## config.mk

```make
export PLATFORM = ihp-sg13g2
export DESIGN_NAME = microcode_sequencer
export DESIGN_NICKNAME = d
export VERILOG_FILES = /design/src/rtl/microcode_sequencer.sv
export SDC_FILE = /design/constraint.sdc
export NUM_CORES = 1
export LEC_CHECK = 0
export ABC_AREA = 1
export BUFFER_PORTS_ARGS = -buffer_cell sg13g2_buf_2
export CORE_AREA = 20 20 83 86
export DETAILED_ROUTE_END_ITERATION = 10
export DIE_AREA = 0 0 103 106
export MAX_ROUTING_LAYER = Metal4
export PLACE_DENSITY = 0.43
export SLEW_MARGIN = 20
export SYNTH_ARGS = -nofsm -noshare
export SYNTH_HDL_FRONTEND = slang
export SYNTH_SLANG_ARGS = --single-unit
export TNS_END_PERCENT = 50
```

## constraint.sdc

```tcl
create_clock -name clk -period 2.23 [get_ports clk]
set_clock_uncertainty 0.1 [all_clocks]
set_input_delay 0.223 -clock clk [delete_from_list [all_inputs] [get_ports clk]]
set_output_delay 0.223 -clock clk [all_outputs]
set_load 0.03 [all_outputs]
```

## src/rtl/microcode_sequencer.sv

```systemverilog
// Microcode sequencer: decodes opcode + T-state + flags into the 16-bit datapath control word.
// Latency: ctrl/last are combinational from step/insn/flags; step and halted update on the rising edge.
// Backpressure: none; the datapath samples ctrl every edge, and halt freezes the step counter until rst.
module microcode_sequencer #(
    parameter int DATA_W    = 8,
    parameter int OPCODE_W  = 4,
    parameter int STEPS     = 8,
    parameter int STEP_W    = 3,
    parameter int FIXED_LEN = 0
) (
    input  logic              clk,
    input  logic              rst,
    input  logic [DATA_W-1:0] insn,
    input  logic              cf,
    input  logic              zf,
    output logic [15:0]       ctrl,
    output logic [STEP_W-1:0] step,
    output logic              last,
    output logic              halted
);

    // Control word bit positions, MSB first: hlt mi ri ro io ii ai ao eo su bi oi ce co j fi
    localparam logic [15:0] C_HLT = 16'h8000;
    localparam logic [15:0] C_MI  = 16'h4000;
    localparam logic [15:0] C_RI  = 16'h2000;
    localparam logic [15:0] C_RO  = 16'h1000;
    localparam logic [15:0] C_IO  = 16'h0800;
    localparam logic [15:0] C_II  = 16'h0400;
    localparam logic [15:0] C_AI  = 16'h0200;
    localparam logic [15:0] C_AO  = 16'h0100;
    localparam logic [15:0] C_EO  = 16'h0080;
    localparam logic [15:0] C_SU  = 16'h0040;
    localparam logic [15:0] C_BI  = 16'h0020;
    localparam logic [15:0] C_OI  = 16'h0010;
    localparam logic [15:0] C_CE  = 16'h0008;
    localparam logic [15:0] C_CO  = 16'h0004;
    localparam logic [15:0] C_J   = 16'h0002;
    localparam logic [15:0] C_FI  = 16'h0001;

    localparam logic [3:0] OP_NOP = 4'h0;
    localparam logic [3:0] OP_LDA = 4'h1;
    localparam logic [3:0] OP_ADD = 4'h2;
    localparam logic [3:0] OP_SUB = 4'h3;
    localparam logic [3:0] OP_STA = 4'h4;
    localparam logic [3:0] OP_LDI = 4'h5;
    localparam logic [3:0] OP_JMP = 4'h6;
    localparam logic [3:0] OP_JC  = 4'h7;
    localparam logic [3:0] OP_JZ  = 4'h8;
    localparam logic [3:0] OP_OUT = 4'he;
    localparam logic [3:0] OP_HLT = 4'hf;

    localparam logic [STEP_W-1:0] S0     = '0;
    localparam logic [STEP_W-1:0] S1     = STEP_W'(1);
    localparam logic [STEP_W-1:0] S2     = STEP_W'(2);
    localparam logic [STEP_W-1:0] S3     = STEP_W'(3);
    localparam logic [STEP_W-1:0] S4     = STEP_W'(4);
    localparam logic [STEP_W-1:0] S_LAST = STEP_W'(STEPS - 1);

    logic [OPCODE_W-1:0] opcode;
    logic                op_in_range;
    logic [3:0]          op;
    logic [15:0]         uop;
    logic [STEP_W-1:0]   fin_step;
    logic                last_raw;
    logic                hlt_entry;

    assign opcode = insn[DATA_W-1 -: OPCODE_W];

    // Wider opcodes only match the table when their upper bits are zero; anything else is a NOP.
    generate
        if (OPCODE_W > 4) begin : g_wide_op
            assign op_in_range = (opcode[OPCODE_W-1:4] == '0);
        end else begin : g_narrow_op
            assign op_in_range = 1'b1;
        end
        if (DATA_W > OPCODE_W) begin : g_operand
            logic unused_operand;
            assign unused_operand = ^insn[DATA_W-OPCODE_W-1:0];
        end
    endgenerate

    assign op = op_in_range ? opcode[3:0] : OP_NOP;

    // Final micro-op step of each instruction in variable-length mode.
    always_comb begin
        fin_step = S2;
        case (op)
            OP_LDA, OP_STA: fin_step = S3;
            OP_ADD, OP_SUB: fin_step = S4;
            default:        fin_step = S2;
        endcase
    end

    always_comb begin
        uop = '0;
        if (step == S0) begin
            uop = C_MI | C_CO;
        end else if (step == S1) begin
            uop = C_RO | C_II | C_CE;
        end else begin
            case (op)
                OP_LDA: begin
                    if (step == S2)      uop = C_MI | C_IO;
                    else if (step == S3) uop = C_RO | C_AI;
                end
                OP_ADD, OP_SUB: begin
                    if (step == S2)      uop = C_MI | C_IO;
                    else if (step == S3) uop = C_RO | C_BI;
                    else if (step == S4) uop = C_EO | C_AI | C_FI | ((op == OP_SUB) ? C_SU : 16'h0000);
                end
                OP_STA: begin
                    if (step == S2)      uop = C_MI | C_IO;
                    else if (step == S3) uop = C_AO | C_RI;
                end
                OP_LDI: if (step == S2) uop = C_IO | C_AI;
                OP_JMP: if (step == S2) uop = C_IO | C_J;
                // Flags only matter here, at step 2 of the conditional jumps.
                OP_JC:  if (step == S2 && cf) uop = C_IO | C_J;
                OP_JZ:  if (step == S2 && zf) uop = C_IO | C_J;
                OP_OUT: if (step == S2) uop = C_AO | C_OI;
                OP_HLT: if (step == S2) uop = C_HLT;
                default: uop = '0;
            endcase
        end
    end

    assign last_raw  = (FIXED_LEN != 0) ? (step == S_LAST) : (step == fin_step);
    assign last      = !rst && !halted && last_raw;
    assign hlt_entry = !halted && (step == S2) && (op == OP_HLT);

    always_comb begin
        ctrl = uop;
        if (rst)         ctrl = '0;
        else if (halted) ctrl = C_HLT;
    end

    // Entering halt holds step at 2 instead of wrapping, so a halted CPU reports where it stopped.
    always_ff @(posedge clk) begin
        if (rst) begin
            step   <= '0;
            halted <= 1'b0;
        end else if (!halted) begin
            if (hlt_entry) begin
                halted <= 1'b1;
            end else if (last || step == S_LAST) begin
                step <= '0;
            end else begin
                step <= step + STEP_W'(1);
            end
        end
    end

endmodule

```

**Word level (Yosys, flattened, before mapping)**

Index checks and enable logic that the tools add are counted.

- $add $sub $neg: 1
- Multipliers: 0
- Div/mod/pow operators: 0
- Order comparisons: 0
- Equality and inequality tests: 16
- Shifts and indexed selects: 0
- Mux-type cells: 23
- Bitwise gates (word level): 2
- Reductions and logical operators: 13

Operators by type and width:

| cell | number |
|---|---|
| 16-bit case mux with 9 select lines | 1 |
| 16-bit two-way mux | 5 |
| 12-bit two-way mux | 4 |
| 15-bit two-way mux | 3 |
| 13-bit two-way mux | 2 |
| 4-bit by 3-bit equality test with 1-bit output (second input constant) | 4 |
| 14-bit two-way mux | 1 |
| 4-bit equality test (second input constant) | 3 |
| 10-bit two-way mux | 1 |
| 9-bit two-way mux | 1 |
| 4-bit by 2-bit equality test with 1-bit output (second input constant) | 2 |
| 7-bit two-way mux | 1 |
| 3-bit by 2-bit equality test with 1-bit output (second input constant) | 2 |
| 3-bit equality test (second input constant) | 2 |
| 1-bit logical AND | 6 |
| 3-bit case mux with 2 select lines | 1 |
| 4-bit by 1-bit equality test with 1-bit output (second input constant) | 1 |
| 2-bit OR reduction | 2 |
| 3-bit by 1-bit adder with 3-bit output (second input constant) | 1 |
| 3-bit by 1-bit equality test with 1-bit output (second input constant) | 1 |
| 3-bit equality test | 1 |
| 3-bit zero test | 1 |
| 3-bit two-way mux | 1 |
| 1-bit zero test | 2 |
| 4 further kinds | 6 |

- Register bits after elaboration: 4
- Bits in latches: 0
- Memory bits (writable): 0
- ROM bits: 0
- Output and inout bits: 21
- Memories: 0

**Longest topological paths before layout**

Gate-level depths: netlist (run 1).

- Depth after elaboration: 10
- Mapped depth: 9

**Worst setup path before layout (run 1)**

OpenSTA, ideal clock, no wires.

- Kind: reg2out
- Start point: reg step[2]
- End point: out ctrl[6]
- Arrival time: 1077 ps
- Slack: 830 ps
- Cell stages (with the launch flop): 7
- Buffers on the path: 0
- Cells stage by stage: dfrbpq_1 nand2_1 nor2_1 nand2_2 nor2_1 inv_1 nor2_1

- Word-level cells in the longest chain between the ends: 9
- Elaborated cells on any way between the ends: 15

Ends and longest elaborated chain:

| element | line | source |
|---|---|---|
| start: declaration | 17 | `output logic [STEP_W-1:0] step,` |
| start signal: assignment | 148 | `step <= step + STEP_W'(1);` |
| 3-bit equality test | 109 | `else if (step == S4) uop = C_EO \| C_AI \| C_FI \| ((op == OP_SUB) ? C_SU : 16'h0000);` |
| 10-bit two-way mux | 109 |  |
| 13-bit two-way mux | 108 | `else if (step == S3) uop = C_RO \| C_BI;` |
| 15-bit two-way mux | 107 | `if (step == S2) uop = C_MI \| C_IO;` |
| 16-bit case mux with 9 select lines | 101 | `case (op)` |
| 16-bit two-way mux | 98 | `end else if (step == S1) begin` |
| 16-bit two-way mux (*) | 96 | `if (step == S0) begin` |
| 16-bit two-way mux (*) | 134 | `else if (halted) ctrl = C_HLT;` |
| 16-bit two-way mux (*) | 133 | `if (rst) ctrl = '0;` |
| end: declaration | 16 | `output logic [15:0] ctrl,` |

Every way passes the cells marked *; elsewhere a longest branch is shown, timed or not.

**Final worst setup path (run 1)**

- Start point: reg halted
- End point: out ctrl[12]

- Word-level cells in the longest chain between the ends: 2

Ends and longest elaborated chain:

| element | line | source |
|---|---|---|
| start: declaration | 19 | `output logic halted` |
| start signal: assignment | 141 | `halted <= 1'b0;` |
| start signal: assignment | 144 | `halted <= 1'b1;` |
| 16-bit two-way mux | 134 |  |
| 16-bit two-way mux | 133 |  |

Every way passes these cells.

==> impl_metrics.yaml, run 1 <==
drt:
  vias: 578
  drt_iter0_markers: 27
  first_pass_iters: 4
  viasPerCell: 4.940
  drtAntennaViolNets: 0
  drt-total-wl_mm: 2.407
  drc_errors: 0
  wire_per_inst_um: 20.57
placed_design:
  portBuffers: 28
  routabilityCongestion: 0.6185
  hpwl_mm: 2.142
  pre_cts_ws_ps: 896.4
  detailed_place.area_um2: 1136
run_status:
  outcome: "finished, final reports clean"
power:
  irDropWorstVdd_mv: 1.399
  p_leak_nw: 165.2
  power_density_nw_per_um2: 191.0
floorplan:
  start_util: 0.2298
  rows: 16
  io_pins: 33
  dieHeight_um: 106
  die_x_um: 103
  core_area_um2: 3774
  num_tap_cells: 0
  die-area_um2: 10920
global_routing:
  grt_pass1_vias: 636
  gr-total-overflow: 0
  antenna_found_initial: 0
  grt_pass1_wl_mm: 3.808
  track_usage: 0.04507
  grt_max_degree: 9
finish:
  final_util: 0.3082
  final_area_um2: 1163
  antenna_cells: 0
  fillers: 287
  drive_gt1_frac: 0.4103
  area_delta_synth_final_pct: 34.10
  nets: 131
min_path:
  min_delay_worst_endpoint: "halted$_SDFF_PP0_"
  min_path_type: "in2reg"
  holdPathStages: 2
  hp-start: "rst"
worst_setup_path:
  cp-start-kind: "register"
  critPathCaptureType: "primary output"
  cp_top_family: "simple AND/OR/NAND/NOR gates"
  critPathBufInv: 3
  critPathRequiredTime_ps: 1910
  slowest_stage: "dfrbpq_1"
  r2r_slack_ps: 1190
  rr_startpoint: "step[0]$_SDFFE_PP0P_"
  cp_common_cell: "nor2_1"
  reg2reg_depth: 6
  path_max_fanout: 4
  cp_cell_sequence: "inv_2 > nand2_2 > inv_1 > nand3_1 > nor2_1 > nor2_1 > nand2_1 > buf_2"
  reg2reg_to: "step[2]$_SDFFE_PP0P_"
  worstPathArrival_ps: 1030
  cp_slowest_stage_delay_ps: 190
  path_class: "reg2out"
synth:
  synthesis.area_um2: 867.3
  synth_compound_area_frac: 0.07322
  synthDistinctLibCells: 17
  ys_seq_area_frac: 0.2259
  synthMuxAreaShare: 0
  yosys-top-cells-area: "dfrbpq_1, nand2_1, nor2_1, nand3_1, nand2_2"
  synth_comb_area_leader: "simple AND/OR/NAND/NOR gates"
  synth_xor_area_frac: 0
  synth_simple_gate_area_share: 0.5544
  synth_warnings: 1
  ys_ff_latch: 4
  post-synth-top-area-cell: "dfrbpq_1"
  syn_area_per_cell_um2: 10.32
  synth_cells: 84
  netlist.area_leader.share: 0.2259
  synth_ff_type: "dfrbpq_1"
sta:
  max_freq_mhz: 741.8
  setup_viol: 0
  report.final.hold_viol_count: 0
  finalWorstPathRequiredPeriod_ps: 1348
  period_share: 0.6045
  fanout_violations: 0
  finalSetupTns_ps: 0
  maxSlewViolCount: 0
  rsz0062_at_grt: "false"
  slew_headroom: 0.9299
  setup_ws_ps: 882.0
  hold_ws_ps: 149.9
  worst_pin_slew_ps: 175.7
cts:
  hold_buffers: 0
  cts_max_path_buffers: 2
  clock_latency_ps: 140
  cts_root_buf: "buf_2"
  htree_levels: 1
  post_cts_resized: 0
  cts_buffers: 3
  postCtsSetupBuffers: 0
  cts_tree: "built"
  cts.clk_slew.worst_paths_ps: 30
  cts.sinks: 4
run:
  cap_violations: 0
-- cells by family (layout without fill, tap and decap cells) --
kind of cell / after synthesis / count (layout)
and+or+nand+nor: 55 / 55
buffers and inverters: 17 / 47
other: 1 / 4
AOI/OAI and AO/OA: 7 / 7
DFF: 4 / 4
-- through the flow --
step / power, mW / cells
after global placement: 0.1809 / 114
after CTS: 0.2245 / 117
final: 0.2222 / 117
after global routing: 0.2358 / 117
after floorplan: 0.1535 / 87
after detailed placement: 0.1808 / 114
-- flip-flops by register name (all words and copies together) (netlist names) --
register	count
step	3
halted	1
-- layer usage --
| layer | wire (um) | track usage | share of wire |
|---|---|---|---|
| Metal2 | 1098 | 0.07218 | 0.46 |
| Metal3 | 1280 | 0.05793 | 0.53 |
| Metal4 | 27 | 0 | 0.011 |
| Metal5 | 0 | - | 0 |
-- final cells by class --
class                   instances  area [um^2]  share of cell area
multi-input cells              62        544.3              0.4680
repair buffers                 29        261.3              0.2246
flip-flops and latches          4        196.0              0.1685
inverters                      15        105.2             0.09048
tie cells                       4        29.03             0.02496
clock buffers                   3        27.22             0.02340
-- worst max-delay path by stage --
stage | slack (ps) | cells after the start | start | to
after floorplan | 830 | 6 | step[2]$_SDFFE_PP0P_ | ctrl[6]
after global placement | 900 | 9 | rst | ctrl[12]
after detailed placement | 900 | 9 | rst | ctrl[12]
after CTS | 860 | 8 | halted$_SDFF_PP0_ | ctrl[12]
after global routing | 730 | 8 | halted$_SDFF_PP0_ | ctrl[12]
final | 880 | 8 | halted$_SDFF_PP0_ | ctrl[12]
-- power by group --
group	internal [mW]	switching [mW]
sequential	0.104	0.00335
clock	0.0262	0.0172
combinational	0.0239	0.0477
-- cell usage in the layout (no fill, tap or decap), types with 3 or more instances in the layout --
cell	instances
inv_2	4
buf_2	31
nor2_1	13
nand2_2	5
a21oi_1	4
o21ai_1	3
nor2_2	5
nand3_1	7
dfrbpq_1	4
nand2b_1	4
inv_1	8
inv_4	3
nand2_1	15
tiehi	4
nand4_1	4
-- Yosys cell counts (2+ instances only) --
master / instances
nand2_2: 5
nand4_1: 4
dfrbpq_1: 4
nand2_1: 15
inv_1: 8
a21oi_1: 4
nor2_2: 5
nand2b_1: 4
buf_1: 2
nor2_1: 13
o21ai_1: 3
nand3_1: 7
inv_4: 3
inv_2: 4
No activity file was read; power rests on OpenSTA's default activity.
==> run 2, diff against run 1 <==
==> constraint.sdc (replaced) <==
create_clock -name clk -period 1.4 [get_ports clk]
set_clock_uncertainty 0.1 [all_clocks]
set_input_delay 0.14 -clock clk [delete_from_list [all_inputs] [get_ports clk]]
set_output_delay 0.14 -clock clk [all_outputs]
set_load 0.03 [all_outputs]
==> run 2 against run 1 <==
Effect of this change:
- die area stayed put
- critical path type unchanged
- flip-flop and latch count stayed put
- hold slack worse by 82 ps
- core utilization is 0.096 points higher
- count of clock-buffer cells in the layout stayed put
- combinational power is 59% higher
- critical endpoint is now ctrl[14]
- via count is 2.2% higher
- final cell count stayed put
- clock power is 62% higher
==> impl_metrics.yaml, run 2 (same netlist as run 1, synthesis figures left out) <==
run_status:
  outcome: "finished, final reports clean"
floorplan:
  core_area_um2: 3774
  dieHeight_um: 106
  die-area_um2: 10920
  num_tap_cells: 0
  die_x_um: 103
  start_util: 0.2298
  rows: 16
  io_pins: 33
finish:
  nets: 131
  biggestRegsByFlops: "step: 3 flops, halted: 1 flops"
  final_area_um2: 1167
  fillers: 283
  largest_register_ffs: 3
  final_common_cell: "buf_2"
  area_delta_synth_final_pct: 34.52
  final_util: 0.3091
  layout_common_cells: "buf_2, nand2_1, nor2_1"
  top_register: "step"
  drive_gt1_frac: 0.4188
  antenna_cells: 0
cts:
  postCtsSetupBuffers: 0
  cts_root_buf: "buf_2"
  hold_buffers: 0
  cts.clk_slew.worst_paths_ps: 30
  cts.sinks: 4
  htree_levels: 1
  post_cts_resized: 0
  clock_latency_ps: 140
  cts_tree: "built"
  cts_buffers: 3
  cts_max_path_buffers: 2
min_path:
  min_delay_worst_endpoint: "halted$_SDFF_PP0_"
  holdPathStages: 2
  hp-start: "rst"
  min_path_type: "in2reg"
sta:
  setup_viol: 0
  maxSlewViolCount: 0
  worst_pin_slew_ps: 169.5
  max_freq_mhz: 791.5
  finalWorstPathRequiredPeriod_ps: 1263
  finalSetupTns_ps: 0
  rsz0062_at_grt: "false"
  hold_ws_ps: 67.57
  period_share: 0.9025
  slew_headroom: 0.9324
  fanout_violations: 0
  report.final.hold_viol_count: 0
worst_setup_path:
  worstPathArrival_ps: 1020
  path_class: "reg2out"
  reg2reg_to: "step[2]$_SDFFE_PP0P_"
  rr_startpoint: "step[1]$_SDFFE_PP0P_"
  cp-start-kind: "register"
  critPathCaptureType: "primary output"
  reg2reg_depth: 7
  path_max_fanout: 4
  critPathRequiredTime_ps: 1160
  r2r_slack_ps: 370
power:
  p_sw_uw: 110.5
  seq_power_share: 0.483
  p_comb_frac: 0.319
  internal_power_uw: 245.3
  power_uw: 356.0
  p_clk_frac: 0.197
  irDropWorstVdd_mv: 1.889
  p_leak_nw: 164.9
  power_density_nw_per_um2: 305.1
  p_sw_frac: 0.3105
drt:
  drc_errors: 0
  drtAntennaViolNets: 0
  drt-total-wl_mm: 2.411
  viasPerCell: 5.051
  vias: 591
  first_pass_iters: 2
  wire_per_inst_um: 20.61
  drt_iter0_markers: 19
global_routing:
  track_usage: 0.04521
  gr-total-overflow: 0
  antenna_found_initial: 0
  grt_pass1_vias: 648
  grt_max_degree: 7
  grt_pass1_wl_mm: 3.866
placed_design:
  hpwl_mm: 2.125
  routabilityCongestion: 0.6183
  detailed_place.area_um2: 1136
  portBuffers: 28
run:
  cap_violations: 0
## run 2: per-layer routing
metal / routed length (um) / vias to the layer above / track usage
Metal1: - / 325 / -
Metal3: 1310 / 2 / 0.05859
Metal4: 10 / 0 / 0
Metal5: 0 / - / -
Metal2: 1090 / 264 / 0.07172
## run 2: metrics by stage
stage / setup slack, ps / cells
2_1_floorplan: 82.90 / 87
3_3_place_gp: 236.4 / 114
3_5_place_dp: 223.3 / 114
4_1_cts: 92.31 / 117
5_1_grt: 20.25 / 117
6_report: 136.6 / 117
## run 2: cell type report
| cell class | instances | area, um^2 | area share |
|---|---|---|---|
| Sequential cell | 4 | 196.0 | 0.1680 |
| Clock buffer | 3 | 27.22 | 0.02333 |
| Multi-Input combinational cell | 62 | 547.9 | 0.4697 |
| Tie cell | 4 | 29.03 | 0.02488 |
| Inverter | 15 | 105.2 | 0.09020 |
| Timing Repair Buffer | 29 | 261.3 | 0.2240 |
## run 2: power groups by stage
stage	Combinational, mW	Sequential, mW	Clock [mW]
2_1_floorplan	0.0630	0.181	0
3_3_place_gp	0.115	0.174	0
3_5_place_dp	0.114	0.174	0
4_1_cts	0.115	0.172	0.0721
5_1_grt	0.127	0.173	0.0781
6_report	0.114	0.172	0.0703
## run 2: worst max path at each step
stage / depth (start not counted) / end / start
global placement: 9 / ctrl[12] / rst
global route: 7 / ctrl[14] / halted$_SDFF_PP0_
detailed placement: 9 / ctrl[12] / rst
floorplan: 6 / ctrl[6] / step[2]$_SDFFE_PP0P_
finish: 7 / ctrl[14] / halted$_SDFF_PP0_
CTS: 8 / ctrl[12] / halted$_SDFF_PP0_
## run 2: critical path, cell delays in order (launching register included)
cell,delay (ps)
dfrbpq_1,190
inv_2,40
nand2_2,80
inv_1,100
nand3_1,140
nor2_1,120
nand2b_1,100
buf_2,120
